## config.mk

```make
export PLATFORM = asap7
export DESIGN_NAME = or16_rr_arbiter
export DESIGN_NICKNAME = d
export VERILOG_FILES = /design/src/rtl/or16_rr_arbiter.sv
export SDC_FILE = /design/constraint.sdc
export NUM_CORES = 1
export LEC_CHECK = 0
export BUFFER_PORTS_ARGS = -buffer_cell BUFx2_ASAP7_75t_R
export CAP_MARGIN = 10
export CELL_PAD_IN_SITES_DETAIL_PLACEMENT = 0
export CELL_PAD_IN_SITES_GLOBAL_PLACEMENT = 1
export CORE_MARGIN = 2.5
export CORE_UTILIZATION = 54
export CORNER = BC
export CTS_BUF_LIST = BUFx8_ASAP7_75t_R
export CTS_CLUSTER_SIZE = 12
export DETAILED_ROUTE_END_ITERATION = 10
export PLACE_DENSITY = 0.9
export SLEW_MARGIN = 20
export SYNTH_ARGS = -nofsm -noshare
export SYNTH_HDL_FRONTEND = slang
export SYNTH_SLANG_ARGS = --single-unit
```

## constraint.sdc

```tcl
# times in ps, capacitances in fF
create_clock -name clk -period 940 [get_ports clk]
set_clock_uncertainty 10 [all_clocks]
set_input_delay 94 -clock clk [delete_from_list [all_inputs] [get_ports clk]]
set_output_delay 94 -clock clk [all_outputs]
set_load 1 [all_outputs]
```

## src/rtl/or16_rr_arbiter.sv

```systemverilog
// or16_rr_arbiter: round-robin arbiter for the shared, flopped OR_16b resource.
// One-hot registered grant, bounded hold with preemption, registered any_req.
module or16_rr_arbiter #(
  parameter int N        = 16,
  parameter int ID_W     = 4,
  parameter int LOCK_MAX = 8
) (
  input  logic            clk,
  input  logic            rst,
  input  logic [N-1:0]    req,
  output logic [N-1:0]    gnt,
  output logic            gnt_valid,
  output logic [ID_W-1:0] gnt_id,
  output logic            any_req
);

  typedef enum logic {
    IDLE  = 1'b0,
    GRANT = 1'b1
  } state_t;

  state_t          state_q;
  logic [N-1:0]    gnt_q;
  logic            gnt_valid_q;
  logic [ID_W-1:0] gnt_id_q;
  logic            any_req_q;
  logic [3:0]      ptr_q;
  logic [7:0]      hcnt_q;

  logic [N-1:0]    cand;
  logic [N-1:0]    hit;
  logic            win_found;
  logic [3:0]      win_off;
  logic [4:0]      win_sum;
  logic [3:0]      win_idx;
  logic [3:0]      win_next_ptr;
  logic [N-1:0]    win_onehot;
  logic            holder_req;
  logic            preempt_ok;
  logic            take;

  // The holder is never a candidate: on release its req is already low,
  // and on preemption it must be skipped.
  assign cand = req & ~gnt_q;

  // hit[k] = cand[(ptr + k) mod N]; the doubled vector makes the wrap free.
  assign hit = N'({cand, cand} >> ptr_q);

  always_comb begin
    win_off = '0;
    for (int k = N - 1; k >= 0; k--) begin
      if (hit[k]) win_off = 4'(k);
    end
  end

  assign win_found    = |hit;
  assign win_sum      = {1'b0, ptr_q} + {1'b0, win_off};
  assign win_idx      = (win_sum >= 5'(N)) ? 4'(win_sum - 5'(N)) : 4'(win_sum);
  assign win_next_ptr = (win_idx == 4'(N - 1)) ? 4'd0 : win_idx + 4'd1;

  for (genvar gi = 0; gi < N; gi++) begin : g_onehot
    assign win_onehot[gi] = (win_idx == 4'(gi));
  end

  assign holder_req = |(req & gnt_q);
  assign preempt_ok = (LOCK_MAX != 0) && (hcnt_q >= 8'(LOCK_MAX)) && win_found;

  always_comb begin
    take = 1'b0;
    case (state_q)
      IDLE:  take = win_found;
      GRANT: take = win_found && (!holder_req || preempt_ok);
    endcase
  end

  always_ff @(posedge clk or posedge rst) begin
    if (rst) begin
      state_q     <= IDLE;
      gnt_q       <= '0;
      gnt_valid_q <= 1'b0;
      gnt_id_q    <= '0;
      any_req_q   <= 1'b0;
      ptr_q       <= '0;
      hcnt_q      <= '0;
    end else begin
      any_req_q <= |req;
      if (take) begin
        state_q     <= GRANT;
        gnt_q       <= win_onehot;
        gnt_valid_q <= 1'b1;
        gnt_id_q    <= win_idx[ID_W-1:0];
        ptr_q       <= win_next_ptr;
        hcnt_q      <= 8'd1;
      end else begin
        case (state_q)
          IDLE: begin
            gnt_q       <= '0;
            gnt_valid_q <= 1'b0;
            gnt_id_q    <= '0;
          end
          GRANT: begin
            if (!holder_req) begin
              // Release with nobody waiting: ptr keeps pointing past the old holder.
              state_q     <= IDLE;
              gnt_q       <= '0;
              gnt_valid_q <= 1'b0;
              gnt_id_q    <= '0;
              hcnt_q      <= '0;
            end else if (hcnt_q != 8'hFF) begin
              hcnt_q <= hcnt_q + 8'd1;
            end
          end
        endcase
      end
    end
  end

  assign gnt       = gnt_q;
  assign gnt_valid = gnt_valid_q;
  assign gnt_id    = gnt_id_q;
  assign any_req   = any_req_q;

endmodule

```

== Word level (Yosys, flattened, before mapping) ==
Cells that the tools add are included.

* Register bits: 35
* Input port bits: 18
* Output and inout bits: 22
* Logic and storage cells: 81

* Add/sub/neg operators: 4
* Order comparisons: 2
* Equal/unequal tests: 18
* Shifts and indexed selects: 1
* Mux-type cells: 35
* Bitwise gates (word level): 4
* Reductions and logical operators: 10

{| class="wikitable"
|+ Operator list
! operator !! number
|-
| 2-to-1 mux 4 bit || 20
|-
| OR reduction 16 bit || 3
|-
| AND 16 bit || 2
|-
| equality test 4 bit, second input constant || 8
|-
| 2-to-1 mux 16 bit || 2
|-
| 2-to-1 mux 8 bit || 4
|-
| one-hot mux 16 bit (2 select lines) || 1
|-
| right shift 32 x 4 -> 16 bit || 1
|-
| equality test 4 x 3 -> 1 bit, second input constant || 4
|-
| NOT 16 bit || 1
|-
| adder 8 x 1 -> 8 bit, second input constant || 1
|-
| equality test 4 x 2 -> 1 bit, second input constant || 2
|-
| >= comparator 8 x 4 -> 1 bit, second input constant || 1
|-
| != test 8 bit, second input constant || 1
|-
| one-hot mux 4 bit (2 select lines) || 1
|-
| adder 4 x 4 -> 5 bit || 1
|-
| >= comparator 5 bit, second input constant || 1
|-
| 2-to-1 mux 1 bit || 5
|-
| adder 4 x 1 -> 4 bit, second input constant || 1
|-
| equality test 4 x 1 -> 1 bit, second input constant || 1
|-
| logical NOT 4 bit || 1
|-
| one-hot mux 1 bit (2 select lines) || 2
|-
| subtractor 4 x 1 -> 4 bit, second input constant || 1
|-
| != test 3 x 1 -> 1 bit, second input constant || 1
|-
| 7 further kinds || 8
|}

== Longest topological paths before layout ==
Gate-level depths: netlist (run 1).

* Word-level depth: 24
* Depth in mapped cells: 17
* Gate-level depth less buffers: 14

== Worst setup path after synthesis (run 1) ==
No wires, ideal clock.

* Path type: input to register
* Start: input req[6]
* End: register ptr_q[3]
* Setup time: 5.9 ps
* Data arrival time: 415.7 ps
* Data required time: 924.1 ps
* Setup slack: 508.4 ps
* Cell stages on the path: 14
* Path buffers: 0
* Cell sequence: AND2x2 -> AOI211x1 -> OR2x2 -> AO33x2 -> AO221x1 -> OA21x2 -> OA31x2 -> INVx3 -> FAx1 -> XNOR2x2 -> XOR2x2 -> OR4x1 -> OR3x1 -> OA211x2

* Longest elaborated chain between the ends: 23
* Elaborated cells between the ends (all ways): 33
* Those cells by class: add/sub (3); order compare (1); eq/ne (1); shift (1); mux (19); bitwise (2); reduce/logical (6)

{| class="wikitable"
|+ RTL lines
! item !! RTL line !! source
|-
| start: declaration || 10 || <nowiki>input logic [N-1:0] req,</nowiki>
|-
| AND 16 bit || 44 || <nowiki>assign cand = req & ~gnt_q;</nowiki>
|-
| right shift 32 x 4 -> 16 bit || 47 || <nowiki>assign hit = N'({cand, cand} >> ptr_q);</nowiki>
|-
| 2-to-1 mux 4 bit (16 in a row) || 52 || <nowiki>if (hit[k]) win_off = 4'(k);</nowiki>
|-
| adder 4 x 4 -> 5 bit || 57 || <nowiki>assign win_sum = {1'b0, ptr_q} + {1'b0, win_off};</nowiki>
|-
| subtractor 4 x 1 -> 4 bit / >= comparator 5 bit (equally long branches) || 58 || <nowiki>assign win_idx = (win_sum >= 5'(N)) ? 4'(win_sum - 5'(N)) : 4'(win_sum);</nowiki>
|-
| 2-to-1 mux 4 bit || 58 ||
|-
| adder 4 x 1 -> 4 bit / equality test 4 bit (equally long branches) || 59 || <nowiki>assign win_next_ptr = (win_idx == 4'(N - 1)) ? 4'd0 : win_idx + 4'd1;</nowiki>
|-
| 2-to-1 mux 4 bit || 59 ||
|-
| end signal: assignment || 92 || <nowiki>ptr_q <= win_next_ptr;</nowiki>
|-
| end: declaration || 27 || <nowiki>logic [3:0] ptr_q;</nowiki>
|}

Parallel ways exist; a longest one is shown, timed or not.
A chain may end at the register's enable or synchronous reset.

== Worst setup path in the final report (run 1) ==
* Start: register ptr_q[2]
* End: register ptr_q[3]

* Longest elaborated chain between the ends: 22
* Elaborated cells between the ends (all ways): 29
* Those cells by class: add/sub (3); order compare (1); eq/ne (1); shift (1); mux (19); reduce/logical (4)

{| class="wikitable"
|+ RTL lines
! item !! RTL line
|-
| right shift 32 x 4 -> 16 bit || 47
|-
| 2-to-1 mux 4 bit (16 in a row) || 52
|-
| adder 4 x 4 -> 5 bit || 57
|-
| subtractor 4 x 1 -> 4 bit / >= comparator 5 bit (equally long branches) || 58
|-
| 2-to-1 mux 4 bit || 58
|-
| adder 4 x 1 -> 4 bit / equality test 4 bit (equally long branches) || 59
|-
| 2-to-1 mux 4 bit || 59
|}

Parallel ways exist; a longest one is shown, timed or not.

==> metrics.md, run 1 <==
| Metric | Value |
|---|---|
| Top Ports | `40` |
| Register area share after synthesis | `between 20 and 25%` |
| Slew @ Worst Pin | `215 ps` |
| Initial core utilization | `55.6%` |
| Drt drc | `0` |
| Crit share post-route | `62.3%` |
| Worst-Skew Late Latency | `about 36 ps` |
| Layout cell share with drive strength beyond 1 | `between 30 and 40%` |
| Clock-pin slew on the worst setup and hold paths | `12 ps` |
| Post-synth cell types | `47` |
| Top FF cell, synth | `DFFASRHQNx1` |
| Synthesized flop and latch total | `35` |
| Port-buffer cells | `39` |
| Outcome | `finished clean` |
| CTS Buffer Depth | `2` |
| Worst-path cell chain | `INVx2 -> OA211x2 -> OR3x1 -> AO221x1 -> OA21x2 -> OR4x1 -> OAI21x1 -> NAND2x1 -> FAx1 -> XNOR2x2 -> XOR2x2 -> OR4x1 -> OR3x1 -> OA211x2` |
| Pin count of the biggest net entering global routing | `36` |
| Rel. slew slack | `32.9%` |
| Full die area | `240 um^2` |
| Area Overhead vs Synth | `9.54%` |
| Pins Over Slew Limit | `0` |
| CP Launch Type | `flip-flop` |
| Worst Path Max Fanout | `29` |
| Final nets | `521` |
| CP Class | `reg -> reg` |
| Total GRT Usage | `6.95%` |
| Max cap viols | `0` |
| First-pass GRT wire length | `2.23 mm` |
| Final Hold Fails | `0` |
| Tmin final | `between 500 and 600 ps` |
| Setup Fix Bufs, Post-CTS | `0` |
| Most frequent cell after synthesis | `AND3x1` |
| Root buf cell | `BUFx8` |
| Hold Buf Count CTS | `0` |
| H-tree Lvls | `2` |
| CTS Buf Count | `5` |
| Largest cells by area after synthesis | `DFFASRHQNx1 (22%), AO211x2 (7.8%), AOI211x1 (7.4%), AND3x1 (5.4%), AND2x2 (4.9%)` |
| Num Clock Sinks | `35` |
| Final setup viols | `0` |
| First-pass detailed-route iteration total | `4` |
| Design area | `65.1 um^2` |
| WL final | `1.47 mm` |
| Core Region | `107 um^2` |
| Worst EP required | `~960 ps` |
| Vias per cell | `8.65` |
| Slowest CP cell | `DFFASRHQNx1` |
| Peak supply drop | `approximately 5700 uV` |
| Antenna Cells | `0` |
| Die width | `~15 um` |
| Post-synth top cells | `AND3x1 (37), INVx1 (36), DFFASRHQNx1 (35)` |
| Die Y | `approximately 15 um` |
| Critical path data arrival time | `608 ps` |
| Synthesized instance count | `444` |
| Fin Setup TNS | `0 ps` |
| Top cell type by total area after synthesis | `DFFASRHQNx1` |
| CTS tree | `done` |
| Row count | `38` |
| RSZ-0062 raised after global routing | `false` |
| Routed len/inst | `2.53 um` |
| Fmax | `1710 MHz` |
| Fillcell total | `570` |
| Yosys warning count | `1` |
| Min-delay worst type | `reg -> reg` |
| Mapped Area | `about 59 um^2` |
| Post-route ant nets | `0` |
| Post-CTS Resized | `0` |
| Asr flop ratio synth | `100%` |
| Synth top area share | `22.3%` |
| Number of global-route vias before repair | `~4300` |
| 1st-iter DRT viols | `200` |
| Dpl cell area | `64.1 um^2` |
| Pwr/cell area | `roughly 12000 nW/um^2` |
| CP endpoint kind | `flip-flop` |
| GP Congestion | `just under 0.6` |
| Vias | `around 5000` |
| Final HPWL DP | `1.16 mm` |
| Slowest stage delay, CP | `115 ps` |
| Gr ovfl total | `0` |
| Synth Area per Inst | `roughly 0.13 um^2` |
| Leakage | `between 30 and 40 nW` |
[power breakdown]
part           switching (mW)  internal (mW)
registers              0.0396         0.0668
logic                   0.355          0.290
clock network          0.0203         0.0253
total                   0.415          0.382
[path summary, 6_finish.rpt]
path | start | slack, ps | cells past startpoint | to
worst max-delay path | ptr_q[2]$_DFFE_PP0P_ | 354 | 14 | ptr_q[3]$_DFFE_PP0P_
worst min-delay path | gnt_id[0]$_DFFE_PP0P_ | 29 | 1 | gnt_id[0]$_DFFE_PP0P_
min in group asynchronous | rst | 105 | 2 | gnt[13]$_DFFE_PP0P_
max in group asynchronous | rst | 787 | 2 | ptr_q[0]$_DFFE_PP0P_
worst min register to register | gnt_id[0]$_DFFE_PP0P_ | 29 | 1 | gnt_id[0]$_DFFE_PP0P_
worst max register to register | ptr_q[2]$_DFFE_PP0P_ | 354 | 14 | ptr_q[3]$_DFFE_PP0P_
[area by class of cell]
type | count | area, um^2 | area share (%)
Multi-Input combinational cell | 347 | 42.4 | 65.2
Sequential cell | 35 | 13.3 | 20.4
Timing Repair Buffer | 39 | 2.84 | 4.36
Tap cell | 76 | 2.22 | 3.40
Inverter | 39 | 1.78 | 2.73
Tie cell | 35 | 1.53 | 2.35
Clock buffer | 5 | 0.875 | 1.34
Clock inverter | 3 | 0.190 | 0.291
[layer usage]
layer	track usage [%]	wire (um)
M2	15.8	503
M3	13.7	695
M4	2.37	209
M5	1.85	58
M6	0	0
M7	0	0
[critical path: cells and delay by family (launching register included)]
kind	cells	cell delay, ps
buf+inv	1	77
simple gates	5	122
flops	1	115
fa+ha+maj	1	24
xor+xnor	2	62
compound gates	5	151
[metrics by stage]
stage / total power, mW / util [%] / hold slack (ps) / setup WS (ps) / instances
6_report: 0.797 / 60.9 / 29.1 / 354 / 579
5_1_grt: 0.824 / 60.9 / 30.5 / 343 / 579
4_1_cts: 0.791 / 60.9 / 28.9 / 368 / 579
3_5_place_dp: 0.743 / 59.9 / 28.3 / 370 / 571
3_3_place_gp: 0.741 / 59.9 / 29.0 / 374 / 571
2_1_floorplan: 0.676 / - / 26.9 / 508 / 478
[cell families (layout without fill, tap and decap cells)]
group,after synthesis,in the layout,share of synthesized area [%]
AO/OA/AOI/OAI,173,173,43.2
XOR/XNOR,8,8,2.16
AND/OR/NAND/NOR,165,165,25.6
adder cells (fa/ha/maj),1,1,0.343
flip-flops,35,35,22.3
buffers and inverters,61,86,6.25
other,1,35,0.0735
[cells in the final DEF, fill, tap and decap left out, types with 7 or more instances in the layout]
cell / Yosys / routed
BUFx2: 13 / 39
INVx1: 36 / 37
AND3x1: 37 / 37
DFFASRHQNx1: 35 / 35
TIEHIx1: 1 / 35
AND2x2: 33 / 33
OR3x1: 26 / 26
AOI211x1: 25 / 25
NAND2x1: 22 / 22
AO211x2: 20 / 20
AO32x1: 19 / 19
AO21x1: 17 / 17
NOR2x1: 13 / 13
AO22x1: 12 / 12
OR4x1: 11 / 11
OA21x2: 11 / 11
OA211x2: 10 / 10
AOI21x1: 8 / 8
OR2x2: 7 / 7
AO221x1: 7 / 7
OAI21x1: 7 / 7
XNOR2x2: 7 / 7
[sequential cells by signal, summed over array words and instances, names as in the netlist]
signal and count:
ptr_q 4, gnt_valid 1, any_req 1, gnt 16, gnt_id 4, hcnt_q 8, state_q 1
No activity file was read; power rests on OpenSTA's default activity.
==> run 2, diff against run 1 <==
--- a/config.mk
+++ b/config.mk
@@ -10,12 +10,12 @@
 export CELL_PAD_IN_SITES_DETAIL_PLACEMENT = 0
 export CELL_PAD_IN_SITES_GLOBAL_PLACEMENT = 1
 export CORE_MARGIN = 2.5
-export CORE_UTILIZATION = 54
+export CORE_UTILIZATION = 45
 export CORNER = BC
 export CTS_BUF_LIST = BUFx8_ASAP7_75t_R
 export CTS_CLUSTER_SIZE = 12
 export DETAILED_ROUTE_END_ITERATION = 10
-export PLACE_DENSITY = 0.9
+export PLACE_DENSITY = 0.8
 export SLEW_MARGIN = 20
 export SYNTH_ARGS = -nofsm -noshare
 export SYNTH_HDL_FRONTEND = slang
==> constraint.sdc (replaced) <==
# times in ps, capacitances in fF
create_clock -name clk -period 505 [get_ports clk]
set_clock_uncertainty 10 [all_clocks]
set_input_delay 50.5 -clock clk [delete_from_list [all_inputs] [get_ports clk]]
set_output_delay 50.5 -clock clk [all_outputs]
set_load 1 [all_outputs]
==> metrics.md, run 2 (synthesized netlist as in run 1, its figures left out) <==
| Metric | Value |
|---|---|
| Outcome | `finished clean` |
| 1st-iter DRT viols | `179` |
| Num Clock Sinks | `35` |
| R2r startpoint | `ptr_q[0]$_DFFE_PP0P_` |
| Leakage | `approximately 34 nW` |
| Top Ports | `40` |
| Post-route ant nets | `0` |
| M4 wire length | `188 um` |
| DRT M2 WL | `around 590 um` |
| WL final | `1.53 mm` |
| Hold Path Depth | `1` |
| Area Overhead vs Synth | `10.9%` |
| Flop-to-flop setup slack | `between 40 and 50 ps` |
| Most common cell after layout, fill and taps aside | `BUFx2` |
| Gr ovfl total | `0` |
| Final nets | `526` |
| Reg power frac | `under 10%` |
| Final setup margin | `approximately 46 ps` |
| Max reg flops | `16` |
| Drt drc | `0` |
| Most frequent cells in the layout | `BUFx2 (39), INVx1 (37), AND3x1 (37), DFFASRHQNx1 (35), TIEHIx1 (35)` |
| Port-buffer cells | `39` |
| Rel. slew slack | `28.5%` |
| CTS Buffer Depth | `2` |
| Post-CTS Resized | `0` |
| CP endpoint | `ptr_q[3]$_DFFE_PP0P_` |
| Vias | `5055` |
| Antenna Cells | `0` |
| Reg2reg end | `ptr_q[3]$_DFFE_PP0P_` |
| Comb pwr share | `between 80% and 90%` |
| CP Launch Type | `flip-flop` |
| Switch share | `51.9%` |
| Reg2Reg Depth | `15` |
| CP endpoint kind | `flip-flop` |
| GP Congestion | `0.555` |
| Initial core utilization | `46.9%` |
| RSZ-0062 raised after global routing | `false` |
| NetSw | `0.776 mW` |
| CTS Buf Count | `5` |
| Full die area | `approximately 270 um^2` |
| Fin Setup TNS | `0 ps` |
| Vias per cell | `8.57` |
| Layout cell share with drive strength beyond 1 | `about a third` |
| Worst hold slack | `29.4 ps` |
| Final HPWL DP | `~1.2 mm` |
| Peak supply drop | `7060 uV` |
| Worst EP required | `around 530 ps` |
| Hold Buf Count CTS | `0` |
| Clk pwr share | `6.7%` |
| Internal power | `0.718 mW` |
| Die width | `16.5 um` |
| H-tree Lvls | `2` |
| Tmin final | `459 ps` |
| Routed len/inst | `2.60 um` |
| Total GRT Usage | `6.67%` |
| Register Area | `about 13 um^2` |
| Dpl cell area | `64.7 um^2` |
| Row count | `41` |
| Worst Path Max Fanout | `32` |
| Min-delay worst type | `reg -> reg` |
| Design area | `66.0 um^2` |
| Slew @ Worst Pin | `229 ps` |
| Clock-pin slew on the worst setup and hold paths | `approximately 12 ps` |
| Final Hold Fails | `0` |
| Pwr/cell area | `between 20000 and 25000 nW/um^2` |
| Post-Layout Cell Count | `590` |
| Crit share post-route | `roughly 91%` |
| Pin count of the biggest net entering global routing | `36` |
| Placed cells | `582` |
| Post-layout util | `a little over half` |
| M3 routed WL | `707 um` |
| Max cap viols | `0` |
| Total power | `about 1.5 mW` |
| Critical Path Start | `ptr_q[0]$_DFFE_PP0P_` |
| Setup Fix Bufs, Post-CTS | `0` |
| Number of global-route vias before repair | `4455` |
| Combined area of the multi-input logic cells | `about 42 um^2` |
| Critical path data arrival time | `482 ps` |
| Core Region | `127 um^2` |
| Final setup viols | `0` |
| Pre-CTS setup slack | `53.5 ps` |
| Root buf cell | `BUFx8` |
| First-pass GRT wire length | `2.37 mm` |
| First-pass detailed-route iteration total | `3` |
| Worst-Skew Late Latency | `37 ps` |
| Die Y | `16.5 um` |
| CP Class | `reg -> reg` |
| Pins Over Slew Limit | `0` |
| Fillcell total | `687` |
| Fmax | `2180 MHz` |
| CTS tree | `done` |
## run 2: critical path, stage by stage (launching register included)
cell and delay [ps]:
DFFASRHQNx1 48, BUFx3 33, AO21x1 24, OA211x2 30, OR3x1 29, AO221x1 24, OA21x2 19, OR4x1 27
OAI21x1 18, NAND2x1 14, FAx1 22, XNOR2x2 31, XOR2x2 28, OR4x1 29, OR3x1 25, OA211x2 27
## run 2: power groups by stage
stage	sequential (mW)	combinational, mW	clock [mW]
after CTS	0.145	1.24	0.101
after detailed placement	0.147	1.24	0
after floorplan	0.142	1.12	0
after global placement	0.146	1.23	0
after global routing	0.147	1.30	0.104
final	0.145	1.25	0.100
## run 2: area by class of cell
| class | instances | area share, % |
|---|---|---|
| Tap cell | 82 | 3.63 |
| Timing Repair Buffer | 44 | 4.97 |
| Clock buffer | 7 | 1.86 |
| Multi-Input combinational cell | 347 | 64.3 |
| Sequential cell | 35 | 20.1 |
| Inverter | 39 | 2.70 |
| Tie cell | 35 | 2.32 |
| Clock inverter | 1 | 0.0663 |
## run 2: worst min-delay path by stage
stage                          startpoint                    end  slack [ps]
floorplan           gnt_id[0]$_DFFE_PP0P_  gnt_id[0]$_DFFE_PP0P_          27
global placement    gnt_id[0]$_DFFE_PP0P_  gnt_id[0]$_DFFE_PP0P_          29
detailed placement  gnt_id[0]$_DFFE_PP0P_  gnt_id[0]$_DFFE_PP0P_          29
CTS                 gnt_id[0]$_DFFE_PP0P_  gnt_id[0]$_DFFE_PP0P_          29
global route        gnt_id[0]$_DFFE_PP0P_  gnt_id[0]$_DFFE_PP0P_          30
finish              gnt_id[0]$_DFFE_PP0P_  gnt_id[0]$_DFFE_PP0P_          29
## run 2: per-layer routing
layer  up-vias  part of all wire (%)  GRT usage [%]
M1        1823                     -              -
M2        2820                    39           16.1
M3         371                    46           12.6
M4          41                    12           2.33
M5           0                   2.9           1.34
M6           0                     0              0
M7           -                     0              0
==> run 3, diff against run 2 <==
--- a/config.mk
+++ b/config.mk
@@ -10,12 +10,12 @@
 export CELL_PAD_IN_SITES_DETAIL_PLACEMENT = 0
 export CELL_PAD_IN_SITES_GLOBAL_PLACEMENT = 1
 export CORE_MARGIN = 2.5
-export CORE_UTILIZATION = 45
+export CORE_UTILIZATION = 25
 export CORNER = BC
 export CTS_BUF_LIST = BUFx8_ASAP7_75t_R
 export CTS_CLUSTER_SIZE = 12
 export DETAILED_ROUTE_END_ITERATION = 10
-export PLACE_DENSITY = 0.8
+export PLACE_DENSITY = 0.51
 export SLEW_MARGIN = 20
 export SYNTH_ARGS = -nofsm -noshare
 export SYNTH_HDL_FRONTEND = slang
==> metrics.md, run 3 (synthesized netlist as in run 1, its figures left out) <==
| Metric | Value |
|---|---|
| Routed len/inst | `2.84 um` |
| Pin count of the biggest net entering global routing | `36` |
| Max reg flops | `16` |
| CP endpoint kind | `flip-flop` |
| CP Class | `reg -> reg` |
| Worst-Skew Late Latency | `37 ps` |
| WL final | `between 1.5 and 2 mm` |
| Clock-pin slew on the worst setup and hold paths | `11 ps` |
| Max cap viols | `0` |
| Final HPWL DP | `1.41 mm` |
| Slew @ Worst Pin | `228 ps` |
| Crit share post-route | `between 90 and 100%` |
| CP endpoint | `ptr_q[3]$_DFFE_PP0P_` |
| Final Hold Fails | `0` |
| Num Clock Sinks | `35` |
| Vias per cell | `8.05` |
| Critical Path Start | `ptr_q[0]$_DFFE_PP0P_` |
| GP Congestion | `0.572` |
| Most frequent cells in the layout | `BUFx2 (39), INVx1 (37), AND3x1 (37), DFFASRHQNx1 (35), TIEHIx1 (35)` |
| Tmin final | `approximately 460 ps` |
| Vias | `4994` |
| Reg2Reg Depth | `15` |
| CTS Buf Count | `5` |
| Pins Over Slew Limit | `0` |
| Core Region | `232 um^2` |
| R2r startpoint | `ptr_q[0]$_DFFE_PP0P_` |
| Die Y | `20.4 um` |
| Antenna Cells | `0` |
| Total GRT Usage | `4.99%` |
| First-pass GRT wire length | `2.62 mm` |
| Most common cell after layout, fill and taps aside | `BUFx2` |
| Critical path data arrival time | `just under 500 ps` |
| Top Ports | `40` |
| Drt drc | `0` |
| First-pass detailed-route iteration total | `4` |
| Crit-path leading delay family | `compound AO/OA/AOI/OAI gates` |
| Setup Fix Bufs, Post-CTS | `0` |
| CTS Buffer Depth | `2` |
| CP Launch Type | `flip-flop` |
| Layout cell share with drive strength beyond 1 | `32.9%` |
| Row count | `56` |
| Port-buffer cells | `39` |
| Post-Layout Cell Count | `620` |
| Worst Path Max Fanout | `32` |
| Final nets | `about 530` |
| Critical path depth | `15` |
| Number of global-route vias before repair | `about 4400` |
| Die width | `about 20 um` |
| H-tree Lvls | `2` |
| Slowest CP cell | `DFFASRHQNx1` |
| CTS tree | `done` |
| Fin Setup TNS | `0 ps` |
| Min-delay worst type | `reg -> reg` |
| Reg2reg end | `ptr_q[3]$_DFFE_PP0P_` |
| RSZ-0062 raised after global routing | `false` |
| Rel. slew slack | `28.9%` |
| Worst path buffer plus inverter count | `1` |
| Peak supply drop | `approximately 5800 uV` |
| Hold Buf Count CTS | `0` |
| Slowest stage delay, CP | `48 ps` |
| Full die area | `between 400 and 500 um^2` |
| Flop-to-flop setup slack | `44 ps` |
| Leakage | `33.7 nW` |
| Worst-path cell chain | `BUFx3 -> AO21x1 -> OA211x2 -> OR3x1 -> AO221x1 -> OA21x2 -> OR4x1 -> OAI21x1 -> NAND2x1 -> FAx1 -> XNOR2x2 -> XOR2x2 -> OR4x1 -> OR3x1 -> OA211x2` |
| Gr ovfl total | `0` |
| Outcome | `finished clean` |
| Placed cells | `612` |
| Worst EP required | `527 ps` |
| Post-route ant nets | `0` |
| Initial core utilization | `25.6%` |
| Pwr/cell area | `22600 nW/um^2` |
| Fmax | `2170 MHz` |
| 1st-iter DRT viols | `about 130` |
| Root buf cell | `BUFx8` |
| Final setup viols | `0` |
| Area Overhead vs Synth | `12.4%` |
| Post-CTS Resized | `0` |
run 3: worst min path at each step:
stage	end	depth (start not counted)	startpoint	slack (ps)
final	gnt_id[0]$_DFFE_PP0P_	1	gnt_id[0]$_DFFE_PP0P_	29
after floorplan	gnt_id[0]$_DFFE_PP0P_	1	gnt_id[0]$_DFFE_PP0P_	27
after global routing	gnt_id[0]$_DFFE_PP0P_	1	gnt_id[0]$_DFFE_PP0P_	31
after global placement	gnt_id[0]$_DFFE_PP0P_	1	gnt_id[0]$_DFFE_PP0P_	29
after CTS	gnt_id[0]$_DFFE_PP0P_	1	gnt_id[0]$_DFFE_PP0P_	29
after detailed placement	gnt_id[0]$_DFFE_PP0P_	1	gnt_id[0]$_DFFE_PP0P_	29
run 3: per-stage QoR:
stage	area [um^2]	power, mW	util (%)	hold WS (ps)	setup WS [ps]
final	66.8	1.51	28.8	29.1	44.4
after CTS	66.8	1.51	28.8	29.4	47.8
after detailed placement	65.6	1.41	28.3	29.1	50.4
after floorplan	61.0	1.26	-	26.9	97.3
after global routing	66.8	1.57	28.8	31.2	29.7
after global placement	65.6	1.41	28.3	28.6	49.6
run 3: per-layer routing:
layer / vias to the layer above / part of all wire [%] / global-route usage [%] / wire, um
M1: 1823 / - / - / -
M2: 2826 / 41 / 11.9 / 730
M6: 0 / 0 / 0 / 0
M7: - / 0 / 0 / 0
M4: 44 / 9.9 / 1.84 / 175
M3: 301 / 45 / 9.21 / 788
M5: 0 / 3.7 / 1.39 / 66
run 3: power by group:
group          switching, mW  internal (mW)
Sequential            0.0216          0.124
Clock                 0.0369         0.0629
Combinational          0.731          0.532
Total                  0.790          0.719
run 3: final cells by class:
class	instances	area, um^2
multi-input cells	347	42.4
clock buffers	7	1.22
inverters	39	1.78
well taps	112	3.27
repair buffers	44	3.28
clock inverters	1	0.0437
flip-flops and latches	35	13.3
fillers	1114	165
tie cells	35	1.53
